### src/rtl/sync_fifo_v2.sv
// Synchronous FIFO with selectable registered / first-word-fall-through read,
// almost-full/almost-empty thresholds, fill level, flush and sticky errors.
// Ports:
//   clk, rst_n        : clock (rising edge), async active-low reset
//   flush, clr_err    : sync content clear, sticky error clear
//   wr_en, din        : write request and data
//   rd_en             : read / pop request
//   dout, valid       : read data and its qualifier
//   full, almost_full, empty, almost_empty, level : fill status
//   overflow, underflow : sticky rejected-write / rejected-read flags
module sync_fifo_v2 #(
  parameter int WIDTH     = 16,
  parameter int DEPTH     = 16,
  parameter int FWFT      = 0,
  parameter int AF_THRESH = DEPTH - 2,
  parameter int AE_THRESH = 2
) (
  input  logic                       clk,
  input  logic                       rst_n,
  input  logic                       flush,
  input  logic                       clr_err,
  input  logic                       wr_en,
  input  logic [WIDTH-1:0]           din,
  output logic                       full,
  output logic                       almost_full,
  input  logic                       rd_en,
  output logic [WIDTH-1:0]           dout,
  output logic                       valid,
  output logic                       empty,
  output logic                       almost_empty,
  output logic [$clog2(DEPTH):0]     level,
  output logic                       overflow,
  output logic                       underflow
);

  localparam int AW = $clog2(DEPTH);
  localparam int LW = AW + 1;
  localparam logic [LW-1:0] LVL_MAX = LW'(DEPTH);
  localparam logic [LW-1:0] AF_LVL  = LW'(AF_THRESH);
  localparam logic [LW-1:0] AE_LVL  = LW'(AE_THRESH);

  logic [WIDTH-1:0] mem [DEPTH];
  logic [AW-1:0]    wr_ptr;
  logic [AW-1:0]    rd_ptr;
  logic             rd_acc;
  logic             wr_acc;
  logic             wr_rej;
  logic             rd_rej;

  assign empty        = (level == '0);
  assign full         = (level == LVL_MAX);
  assign almost_full  = (level >= AF_LVL);
  assign almost_empty = (level <= AE_LVL);

  // flush masks both requests, so it neither moves data nor raises errors
  assign rd_acc = rd_en & ~empty & ~flush;
  assign wr_acc = wr_en & (~full | rd_acc) & ~flush;
  assign wr_rej = wr_en & ~wr_acc & ~flush;
  assign rd_rej = rd_en & empty & ~flush;

  always_ff @(posedge clk or negedge rst_n) begin
    if (!rst_n) begin
      wr_ptr <= '0;
      rd_ptr <= '0;
      level  <= '0;
    end else if (flush) begin
      wr_ptr <= '0;
      rd_ptr <= '0;
      level  <= '0;
    end else begin
      if (wr_acc) wr_ptr <= wr_ptr + AW'(1);
      if (rd_acc) rd_ptr <= rd_ptr + AW'(1);
      unique case ({wr_acc, rd_acc})
        2'b10:   level <= level + LW'(1);
        2'b01:   level <= level - LW'(1);
        default: level <= level;
      endcase
    end
  end

  // storage is deliberately not reset
  always_ff @(posedge clk) begin
    if (wr_acc) mem[wr_ptr] <= din;
  end

  // a new error in the same cycle as clr_err keeps the flag set
  always_ff @(posedge clk or negedge rst_n) begin
    if (!rst_n) begin
      overflow  <= 1'b0;
      underflow <= 1'b0;
    end else begin
      if (wr_rej)       overflow <= 1'b1;
      else if (clr_err) overflow <= 1'b0;
      if (rd_rej)       underflow <= 1'b1;
      else if (clr_err) underflow <= 1'b0;
    end
  end

  generate
    if (FWFT == 0) begin : g_reg
      logic [WIDTH-1:0] dout_q;
      logic             valid_q;

      always_ff @(posedge clk or negedge rst_n) begin
        if (!rst_n) begin
          dout_q  <= '0;
          valid_q <= 1'b0;
        end else if (flush) begin
          dout_q  <= '0;
          valid_q <= 1'b0;
        end else begin
          valid_q <= rd_acc;
          if (rd_acc) dout_q <= mem[rd_ptr];
        end
      end

      assign dout  = dout_q;
      assign valid = valid_q;
    end else begin : g_fwft
      assign dout  = mem[rd_ptr];
      assign valid = ~empty;
    end
  endgenerate

endmodule

### config.mk
export PLATFORM = asap7
export DESIGN_NAME = sync_fifo_v2
export DESIGN_NICKNAME = d
export VERILOG_FILES = /design/src/rtl/sync_fifo_v2.sv
export SDC_FILE = /design/constraint.sdc
export NUM_CORES = 1
export LEC_CHECK = 0
export BUFFER_PORTS_ARGS = -buffer_cell BUFx2_ASAP7_75t_R
export CORE_MARGIN = 1
export CORE_UTILIZATION = 38
export CORNER = BC
export DETAILED_ROUTE_END_ITERATION = 8
export HOLD_SLACK_MARGIN = 12.0
export SLEW_MARGIN = 20
export SYNTH_ARGS = -nofsm -noshare
export SYNTH_HDL_FRONTEND = slang
export SYNTH_SLANG_ARGS = --single-unit
export TNS_END_PERCENT = 30
### constraint.sdc
# times in ps, capacitances in fF
create_clock -name clk -period 350 [get_ports clk]
set_input_delay 35 -clock clk [delete_from_list [all_inputs] [get_ports clk]]
set_output_delay 35 -clock clk [all_outputs]
set_load 1 [all_outputs]
==> metrics.md, run 1 <==
| Metric | Value |
|---|---|
| Worst skew pair latency | `67 ps` |
| Yosys cell types | `44` |
| H-tree depth | `1` |
| GPL Wtd Cong | `0.542` |
| GRT overflow | `0` |
| Static Leak | `133 nW` |
| GRT Util Overall | `8.21%` |
| Outcome | `completed` |
| RSZ-0062 raised after global routing | `no` |
| Avg WL per Cell | `2.50 um` |
| M2 wire length | `1870 um` |
| Switching Fraction | `30.9%` |
| Die X | `24.8 um` |
| TritonCTS buffer count | `17` |
| Startpoint types | `flop` |
| CTS tree | `built` |
| Diode count | `0` |
| Clock share of power | `27.6%` |
| Rows | `84` |
| Synth async-reset ratio | `11.1%` |
| Count leader, synth | `NAND2x1` |
| CTS clk-pin slew, worst paths | `17 ps` |
| Kind of critical path | `reg -> reg` |
| I/O pin count | `50` |
| Endpoints failing setup | `0` |
| Post-synth top flop | `DFFHQNx1` |
| Via count | `13100` |
| Fin Setup TNS | `0 ps` |
| Power, Total | `3.61 mW` |
| Combinational Power Share | `28.6%` |
| FILL cells | `2495` |
| Peak VDD IR | `4.71 mV` |
| Post-place setup slack | `53.7 ps` |
| Element type at the critical path end | `flop` |
| Max clock buf depth | `3` |
| Relative max-transition margin | `42.4%` |
| Initial Util | `38.2%` |
| Core box area | `516 um2` |
| Flop pwr share | `43.8%` |
| P_sw | `1.12 mW` |
| First-pass detailed-route iteration total | `5` |
| CTS resizes | `0` |
| Post-route minimum period | `298 ps` |
| Setup slack after layout | `51.9 ps` |
| Seq/Total Area, Yosys | `44.1%` |
| Core Util, Final | `40.4%` |
| Max_cap viols | `0` |
| Vias in the first global route | `11600` |
| Mapped cell area | `197 um2` |
| Dpl hpwl | `2590 um` |
| WL M4 | `238 um` |
| R2R Setup Slk | `52 ps` |
| Cell taking the most area after synthesis | `DFFHQNx1` |
| WL M3 | `2080 um` |
| Area grow syn2layout | `5.66%` |
| Leading post-synthesis cells by instance count | `347 x NAND2x1, 256 x DFFHQNx1, 172 x OA21x2` |
| Die ar. | `613 um2` |
| Register bit total from synthesis | `288` |
| Final Hold Fails | `0` |
| PortBufs | `49` |
| CTS root buf | `BUFx8` |
| Global-route wire length before repair | `6430 um` |
| Actual slew at the worst max-slew pin | `184 ps` |
| Share of cells above drive strength 1 | `30.7%` |
| Crit-path max FO | `5` |
| DRT antenna net count | `0` |
| Largest net degree at the start of global routing | `51` |
| Number of DRC markers in iteration 0 | `248` |
| Die span in y | `24.8 um` |
| CTS Hold Buffers Added | `27` |
| Mean post-synth cell area | `0.132 um2` |
| Synth top area cells | `DFFHQNx1 38%, NAND2x1 15%, OA21x2 8.9%` |
| Vias per cell | `7.70` |
| # Post-CTS Setup Buffers | `0` |
| Number of remaining DRC errors | `0` |
| Area share of the largest cell type after synthesis | `37.9%` |
| Yosys warning total | `1` |
| Internal power | `2.49 mW` |
| Clk sink count | `288` |
| Critical path required time | `404 ps` |
| Critical Path AT | `352 ps` |
| Final Skew | `6.72 ps` |
| Final nets | `1550` |
| Slew Limit Fails | `0` |
| Hold crit path type | `in -> reg` |
| Fin crit share | `85.2%` |
| Synth Instances | `1493` |
| F_max | `3.35 GHz` |
| PwrDens | `17300 nW/um2` |
| Routed Wire Length | `4250 um` |
## sequential cells by signal (all words and copies together) (netlist names)
name and cells:
dout 16, level 5, wr_ptr 4, mem 256, rd_ptr 4, overflow 1, valid 1, underflow 1
## routing by layer
layer / global-route usage, % / part of all wire (%)
M7: 0 / 0
M6: 0 / 0.047
M5: 0.954 / 1.4
M4: 1.20 / 5.6
M3: 17.1 / 49
M2: 20.4 / 44
## layout make-up
type	instances	area, um2	share of cell area, %
multi-input combinational	958	94.0	45.1
sequential	288	86.8	41.7
timing repair buffer	110	8.50	4.08
clock buffer	27	6.81	3.27
inverter	119	5.35	2.57
tap	168	4.90	2.35
tie	32	1.40	0.672
clock inverter	2	0.452	0.217
## worst max-delay path, stage by stage, from the launching register on
cell and delay (ps):
DFFASRHQNx1 55, AND4x1 26, NAND2x2 14, INVx4 8
OR4x1 29, INVx1 19, FAx1 27, INVx1 16
FAx1 22, INVx1 16, AND4x1 22, AO32x1 18
OR3x2 12
## cell families after synthesis
group / synth area share, %
flip-flops: 44.1
AND/OR/NAND/NOR: 25.0
other: 0.0222
AO/OA/AOI/OAI: 22.2
XOR/XNOR: 0.244
adder cells (fa/ha/maj): 0.207
buffers and inverters: 8.23
## worst paths after layout
check                                startpoint               endpoint  cells past startpoint
hold / removal                          din[10]  mem[11][10]$_DFFE_PP_                      3
setup reg to reg           level[1]$_DFFE_PN0P_   level[3]$_DFFE_PN0P_                     12
setup / recovery           level[1]$_DFFE_PN0P_   level[3]$_DFFE_PN0P_                     12
min in group asynchronous                 rst_n  rd_ptr[1]$_DFFE_PN0P_                      4
max in group asynchronous                 rst_n   dout[14]$_DFFE_PN0P_                      4
hold reg to reg            mem[15][6]$_DFFE_PP_   mem[15][6]$_DFFE_PP_                      2
## cells in the final DEF, fill, tap and decap left out, drive strengths merged, types with 2 or more instances in the layout
cell type / synthesis / routed
OA21: 172 / 172
DFFHQN: 256 / 256
NOR2: 109 / 109
AND5: 5 / 5
OAI21: 3 / 3
BUF: 127 / 137
INV: 119 / 120
OR4: 23 / 23
OR3: 18 / 18
FA: 2 / 2
TIEHI: 1 / 32
NAND2: 348 / 348
AND2: 21 / 21
XNOR2: 2 / 2
AND4: 6 / 6
AO221: 16 / 16
AO33: 29 / 29
OA211: 66 / 66
AND3: 8 / 8
DFFASRHQN: 32 / 32
AO21: 110 / 110
OAI22: 2 / 2
OR5: 5 / 5
AO32: 7 / 7
## power groups by stage
stage,clock (mW),sequential (mW),combinational (mW)
final,0.997,1.58,1.03
after global placement,0,1.62,1.02
after floorplan,0,1.60,0.907
after global routing,1.04,1.59,1.08
after CTS,1.01,1.58,1.03
after detailed placement,0,1.62,1.02
## per-stage QoR
stage,hold slack [ps],instances,area (um2)
5_1_grt,12.7,1704,208
4_1_cts,12.2,1695,207
3_3_place_gp,44.5,1639,198
2_1_floorplan,18.1,1524,198
3_5_place_dp,44.7,1639,198
6_report,13.7,1704,208
Power figures use the tool's default switching activity.
==> run 2, diff against run 1 <==
clock period = 240 ps   (was 350 ps; I/O delays follow)
==> metrics.md, run 2 (synthesis gave the netlist of run 1 again) <==
| Metric | Value |
|---|---|
| Switching Fraction | `30.4% (-0.53 points)` |
| Most common cell after layout, fill and taps aside | `NAND2x1` |
| CTS tree | `built` |
| Number of DRC markers in iteration 0 | `335 (+35%)` |
| Actual slew at the worst max-slew pin | `132 ps (-52.3 ps)` |
| Largest register FFs | `256 (unchanged)` |
| Placed cells | `1686 (+2.9%)` |
| First-pass detailed-route iteration total | `4 (-1)` |
| Worst skew pair latency | `65 ps (-2 ps)` |
| Area occupied by multi-input gates | `94.0 um2 (about the same)` |
| Power, Total | `5.40 mW (+50%)` |
| Routed Wire Length | `4290 um (+0.85%)` |
| Vias in the first global route | `11900 (+2.2%)` |
| Static Leak | `144 nW (+8.0%)` |
| Area grow syn2layout | `9.60%` |
| Register Area | `86.8 um2 (unchanged)` |
| Via count | `13300 (+1.7%)` |
| RSZ-0062 raised after global routing | `yes` |
| F_max | `4.06 GHz (+21%)` |
| Internal power | `3.76 mW (+51%)` |
| Final nets | `1623 (+4.7%)` |
| Outcome | `finished with violations` |
| Number of remaining DRC errors | `0 (unchanged)` |
| GPL Wtd Cong | `0.558 (+2.9%)` |
| Failing checks | `negative setup slack` |
| Clk sink count | `288 (unchanged)` |
| Critical Path AT | `298 ps (-54 ps)` |
| PortBufs | `49 (unchanged)` |
| Max_cap viols | `0 (unchanged)` |
| Core box area | `516 um2 (unchanged)` |
| I/O pin count | `50 (unchanged)` |
| Critical path required time | `292 ps (-112 ps)` |
| Fin cells | `1777 (+4.3%)` |
| Commonest cells after routing, fill and taps aside | `347 x NAND2x1, 256 x DFFHQNx1, 172 x OA21x2, 113 x INVx1, 109 x NOR2x1` |
| Final Skew | `6.53 ps (-0.188 ps)` |
| Setup slack after layout | `-6.32 ps (-58.2 ps)` |
| PwrDens | `25000 nW/um2 (+44%)` |
| Share of cells above drive strength 1 | `34.0% (+3.3 points)` |
| Clock share of power | `27.1% (-0.5 points)` |
| Hold crit path type | `in -> reg` |
| Die X | `24.8 um (unchanged)` |
| GRT overflow | `0 (unchanged)` |
| Largest net degree at the start of global routing | `50 (-2.0%)` |
| Die ar. | `613 um2 (unchanged)` |
| Peak VDD IR | `7.37 mV (+57%)` |
| Hold Worst Slack | `14.6 ps (+0.910 ps)` |
| Final Hold Fails | `0 (unchanged)` |
| Dpl hpwl | `2700 um (+4.2%)` |
| Startpoint types | `flop` |
| Element type at the critical path end | `flop` |
| Crit-path max FO | `2 (-3)` |
| Fin crit share | `103% (+17 points)` |
| TritonCTS buffer count | `16 (-1)` |
| Biggest register | `mem` |
| Die span in y | `24.8 um (unchanged)` |
| Avg WL per Cell | `2.41 um (-3.3%)` |
| Relative max-transition margin | `58.7% (+16 points)` |
| Rows | `84 (unchanged)` |
| GRT Util Overall | `8.35% (+0.14 points)` |
| Vias per cell | `7.51 (-2.5%)` |
| FILL cells | `2489 (-0.24%)` |
| Kind of critical path | `reg -> reg` |
| Combinational Power Share | `30.4% (+1.8 points)` |
| Global-route wire length before repair | `6560 um (+2.0%)` |
| Initial Util | `38.2% (unchanged)` |
| Max clock buf depth | `3 (unchanged)` |
| Slew Limit Fails | `0 (unchanged)` |
| H-tree depth | `1 (unchanged)` |
| Post-route minimum period | `246 ps (-51.8 ps)` |
| Flop pwr share | `42.5% (-1.3 points)` |
| CTS root buf | `BUFx8` |
| P_sw | `1.64 mW (+47%)` |
| Diode count | `0 (unchanged)` |
| Endpoints failing setup | `7 (+7)` |
| CTS clk-pin slew, worst paths | `16 ps (about the same)` |
| DRT antenna net count | `0 (unchanged)` |
## run 2: what timing repair did
| action | 4_1_cts | 5_1_grt |
|---|---|---|
| resized for setup | 1 | 5 |
| setup buffers | 2 | 2 |
| hold buffers | 59 | 0 |
| pin swaps | 10 | 6 |
| endpoints found under the hold margin | 303 | 0 |
| setup endpoints to repair | 2 | 13 |
## run 2: per-stage QoR
| stage | TNS, ps | cell area, um2 | util, % | worst slack, ps |
|---|---|---|---|---|
| floorplan | -76.3 | 198 | - | -45.8 |
| global placement | -14.1 | 204 | 39.5 | -11.9 |
| detailed placement | -19.1 | 204 | 39.5 | -13.8 |
| CTS | -9.42 | 215 | 41.8 | -9.42 |
| global route | -74.2 | 216 | 41.9 | -15.0 |
| finish | -15.1 | 216 | 41.9 | -6.32 |
## run 2: layout make-up
type / instances / share of cell area [%]
Clock buffer: 25 / 3.19
Timing Repair Buffer: 184 / 7.56
Tap cell: 168 / 2.27
Inverter: 119 / 2.49
Clock inverter: 3 / 0.115
Sequential cell: 288 / 40.2
Tie cell: 32 / 0.648
Multi-Input combinational cell: 958 / 43.5
## run 2: power groups by stage
stage,registers (mW),clock network (mW),logic (mW)
after global placement,2.35,0,1.56
after global routing,2.31,1.53,1.72
after CTS,2.30,1.48,1.62
after detailed placement,2.35,0,1.57
after floorplan,2.33,0,1.32
final,2.29,1.47,1.64
## run 2: routing by layer
layer / routed length, um / track usage, % / vias to the layer above
M4: 279 / 1.38 / 39
M5: 58 / 0.921 / 0
M1: - / - / 5143
M7: 0 / 0 / -
M6: 0 / 0 / 0
M2: 1930 / 21.7 / 7625
M3: 2020 / 16.5 / 538
## run 2: final timing paths
check	from	to	slack [ps]	depth (start not counted)
max reg2reg	level[0]$_DFFE_PN0P_	level[3]$_DFFE_PN0P_	-6	12
max	level[0]$_DFFE_PN0P_	level[3]$_DFFE_PN0P_	-6	12
max in group asynchronous	rst_n	dout[6]$_DFFE_PN0P_	180	5
min in group asynchronous	rst_n	valid$_DFF_PN0_	21	5
min	din[5]	mem[5][5]$_DFFE_PP_	15	4
min reg2reg	mem[2][1]$_DFFE_PP_	mem[2][1]$_DFFE_PP_	45	2
## run 2: critical path, stage by stage, from the launching register on
cell         delay (ps)
DFFASRHQNx1          43
AND4x2               21
NAND2x2              13
INVx4                 6
OR4x1                26
INVx2                10
FAx1                 17
INVx1                14
FAx1                 18
INVx1                15
AND4x1               22
AO32x1               18
OR3x2                12
==> run 3, diff against run 2 <==
MAX_ROUTING_LAYER = M5   (was default)
==> metrics.md, run 3 (synthesis gave the netlist of run 1 again) <==
| Metric | Value |
|---|---|
| CTS tree | `built` |
| Actual slew at the worst max-slew pin | `128 ps (-4.19 ps)` |
| Endpoints failing setup | `2 (-5)` |
| Commonest cells after routing, fill and taps aside | `347 x NAND2x1, 256 x DFFHQNx1, 172 x OA21x2, 115 x INVx1, 113 x BUFx2` |
| Max_cap viols | `0 (unchanged)` |
| Initial Util | `38.2% (unchanged)` |
| Largest net degree at the start of global routing | `50 (unchanged)` |
| Static Leak | `142 nW (-1.2%)` |
| Die span in y | `24.8 um (unchanged)` |
| GPL Wtd Cong | `0.594 (+6.5%)` |
| CTS root buf | `BUFx8` |
| DRT antenna net count | `0 (unchanged)` |
| WL M4 | `291 um (+4.3%)` |
| Avg WL per Cell | `2.39 um (-1.2%)` |
| Hold crit path type | `in -> async` |
| H-tree depth | `1 (unchanged)` |
| Number of DRC markers in iteration 0 | `311 (-7.2%)` |
| Design area | `215 um2 (-0.53%)` |
| GRT overflow | `0 (unchanged)` |
| Final Skew | `5.96 ps (-0.569 ps)` |
| Hold Worst Slack | `11.6 ps (-2.98 ps)` |
| Critical path required time | `293 ps (about the same)` |
| Crit-path max FO | `2 (unchanged)` |
| Most common cell after layout, fill and taps aside | `NAND2x1` |
| Post-Place Cell Area | `204 um2 (about the same)` |
| PwrDens | `24500 nW/um2 (-2.0%)` |
| TritonCTS buffer count | `16 (unchanged)` |
| Routed Wire Length | `4230 um (-1.4%)` |
| Element type at the critical path end | `flop` |
| Relative max-transition margin | `60.1% (+1.3 points)` |
| Vias in the first global route | `11700 (-1.8%)` |
| CP bufs+invs | `4 (unchanged)` |
| Core box area | `516 um2 (unchanged)` |
| Fin Setup TNS | `-7.67 ps (+7.47 ps)` |
| Placed cells | `1683 (-0.18%)` |
| Fin cells | `1774 (-0.17%)` |
| Area grow syn2layout | `9.02%` |
| Max incr delay on CP | `43 ps (about the same)` |
| I/O pin count | `50 (unchanged)` |
| CTS clk-pin slew, worst paths | `14 ps (-3 ps)` |
| CP top delay family | `simple AND/OR/NAND/NOR gates` |
| RSZ-0062 raised after global routing | `yes` |
| Startpoint types | `flop` |
| Die X | `24.8 um (unchanged)` |
| Cell breakdown of the critical path | `AND4x2 -> NAND2x2 -> INVx4 -> OR4x1 -> INVx2 -> FAx1 -> INVx1 -> FAx1 -> INVx1 -> AND4x1 -> AO32x1 -> OR3x2` |
| Largest register FFs | `256 (unchanged)` |
| Rows | `84 (unchanged)` |
| Post-place setup slack | `-12.9 ps (+0.866 ps)` |
| Kind of critical path | `reg -> reg` |
| Failing checks | `negative setup slack` |
| Share of cells above drive strength 1 | `33.7% (-0.25 points)` |
| GRT Util Overall | `10.7% (+2.4 points)` |
| Clk sink count | `288 (unchanged)` |
| Final Hold Fails | `0 (unchanged)` |
| Core Util, Final | `41.7% (-0.22 points)` |
| Die ar. | `613 um2 (unchanged)` |
| Dpl hpwl | `2680 um (-0.64%)` |
| Critical Path AT | `298 ps (about the same)` |
| Power, Total | `5.27 mW (-2.5%)` |
| Slowest stage cell, crit path | `DFFASRHQNx1` |
| M2 wire length | `1880 um (-2.6%)` |
| WL M3 | `2000 um (-0.94%)` |
| Diode count | `0 (unchanged)` |
| Max clock buf depth | `3 (unchanged)` |
| Fin crit share | `102% (-0.46 points)` |
| Number of remaining DRC errors | `0 (unchanged)` |
| Vias per cell | `7.40 (-1.4%)` |
| Post-route minimum period | `245 ps (-1.09 ps)` |
| Biggest register | `mem` |
| Via count | `13100 (-1.6%)` |
| Setup slack after layout | `-5.22 ps (+1.09 ps)` |
| Outcome | `finished with violations` |
| Worst skew pair latency | `66 ps (about the same)` |
| Final nets | `1620 (-0.18%)` |
| FILL cells | `2510 (+0.84%)` |
| Global-route wire length before repair | `6470 um (-1.4%)` |
| PortBufs | `49 (unchanged)` |
| Slew Limit Fails | `0 (unchanged)` |
| F_max | `4.08 GHz (+0.45%)` |
| Peak VDD IR | `7.36 mV (-0.12%)` |
| First-pass detailed-route iteration total | `4 (unchanged)` |
## run 3: changes by cell type in the layout (fill, tap and decap cells not counted), sizes merged
cell and change:
BUF -3
## run 3: repair_timing
item / in CTS / in global routing
resized for setup: 1 / 1
pin swaps: 10 / 4
hold buffers: 61 / 0
setup buffers: 2 / 0
endpoints found under the hold margin: 301 / 0
endpoints found under the setup margin: 2 / 4
## run 3: path summary, 6_finish.rpt
check | startpoint | endpoint | slack, ps | depth (start not counted)
max reg2reg | level[2]$_DFFE_PN0P_ | level[3]$_DFFE_PN0P_ | -5 | 12
max | level[2]$_DFFE_PN0P_ | level[3]$_DFFE_PN0P_ | -5 | 12
min | rst_n | dout[4]$_DFFE_PN0P_ | 12 | 4
min in group clk | din[5] | mem[4][5]$_DFFE_PP_ | 14 | 4
max in group asynchronous | rst_n | dout[10]$_DFFE_PN0P_ | 197 | 4
min reg2reg | mem[9][9]$_DFFE_PP_ | mem[9][9]$_DFFE_PP_ | 45 | 2
## run 3: layout make-up
class	count	area (um2)	share of cell area (%)
multi-input combinational	958	94.0	43.8
sequential	288	86.8	40.4
timing repair buffer	181	16.0	7.47
clock buffer	25	6.11	2.84
inverter	119	5.37	2.50
tap	168	4.90	2.28
tie	32	1.40	0.652
clock inverter	3	0.204	0.0950
## run 3: metal layers
layer / track usage, % / part of all wire (%) / up-vias
M4: 1.26 / 6.9 / 40
M6: - / 0 / 0
M2: 21.3 / 44 / 7338
M1: - / - / 5137
M5: 0.882 / 1.3 / 0
M7: - / 0 / -
M3: 16.5 / 47 / 617
## run 3: where the power goes
| part | internal (mW) | leakage [nW] | switching [mW] |
|---|---|---|---|
| combinational | 0.825 | 98.7 | 0.818 |
| clock | 0.704 | 6.07 | 0.632 |
| sequential | 2.11 | 37.5 | 0.179 |
| total | 3.64 | 142 | 1.63 |
## run 3: tightest hold or removal path: stages
cell,delay [ps]
BUFx2,10
BUFx2,11
BUFx2,11
BUFx2,45
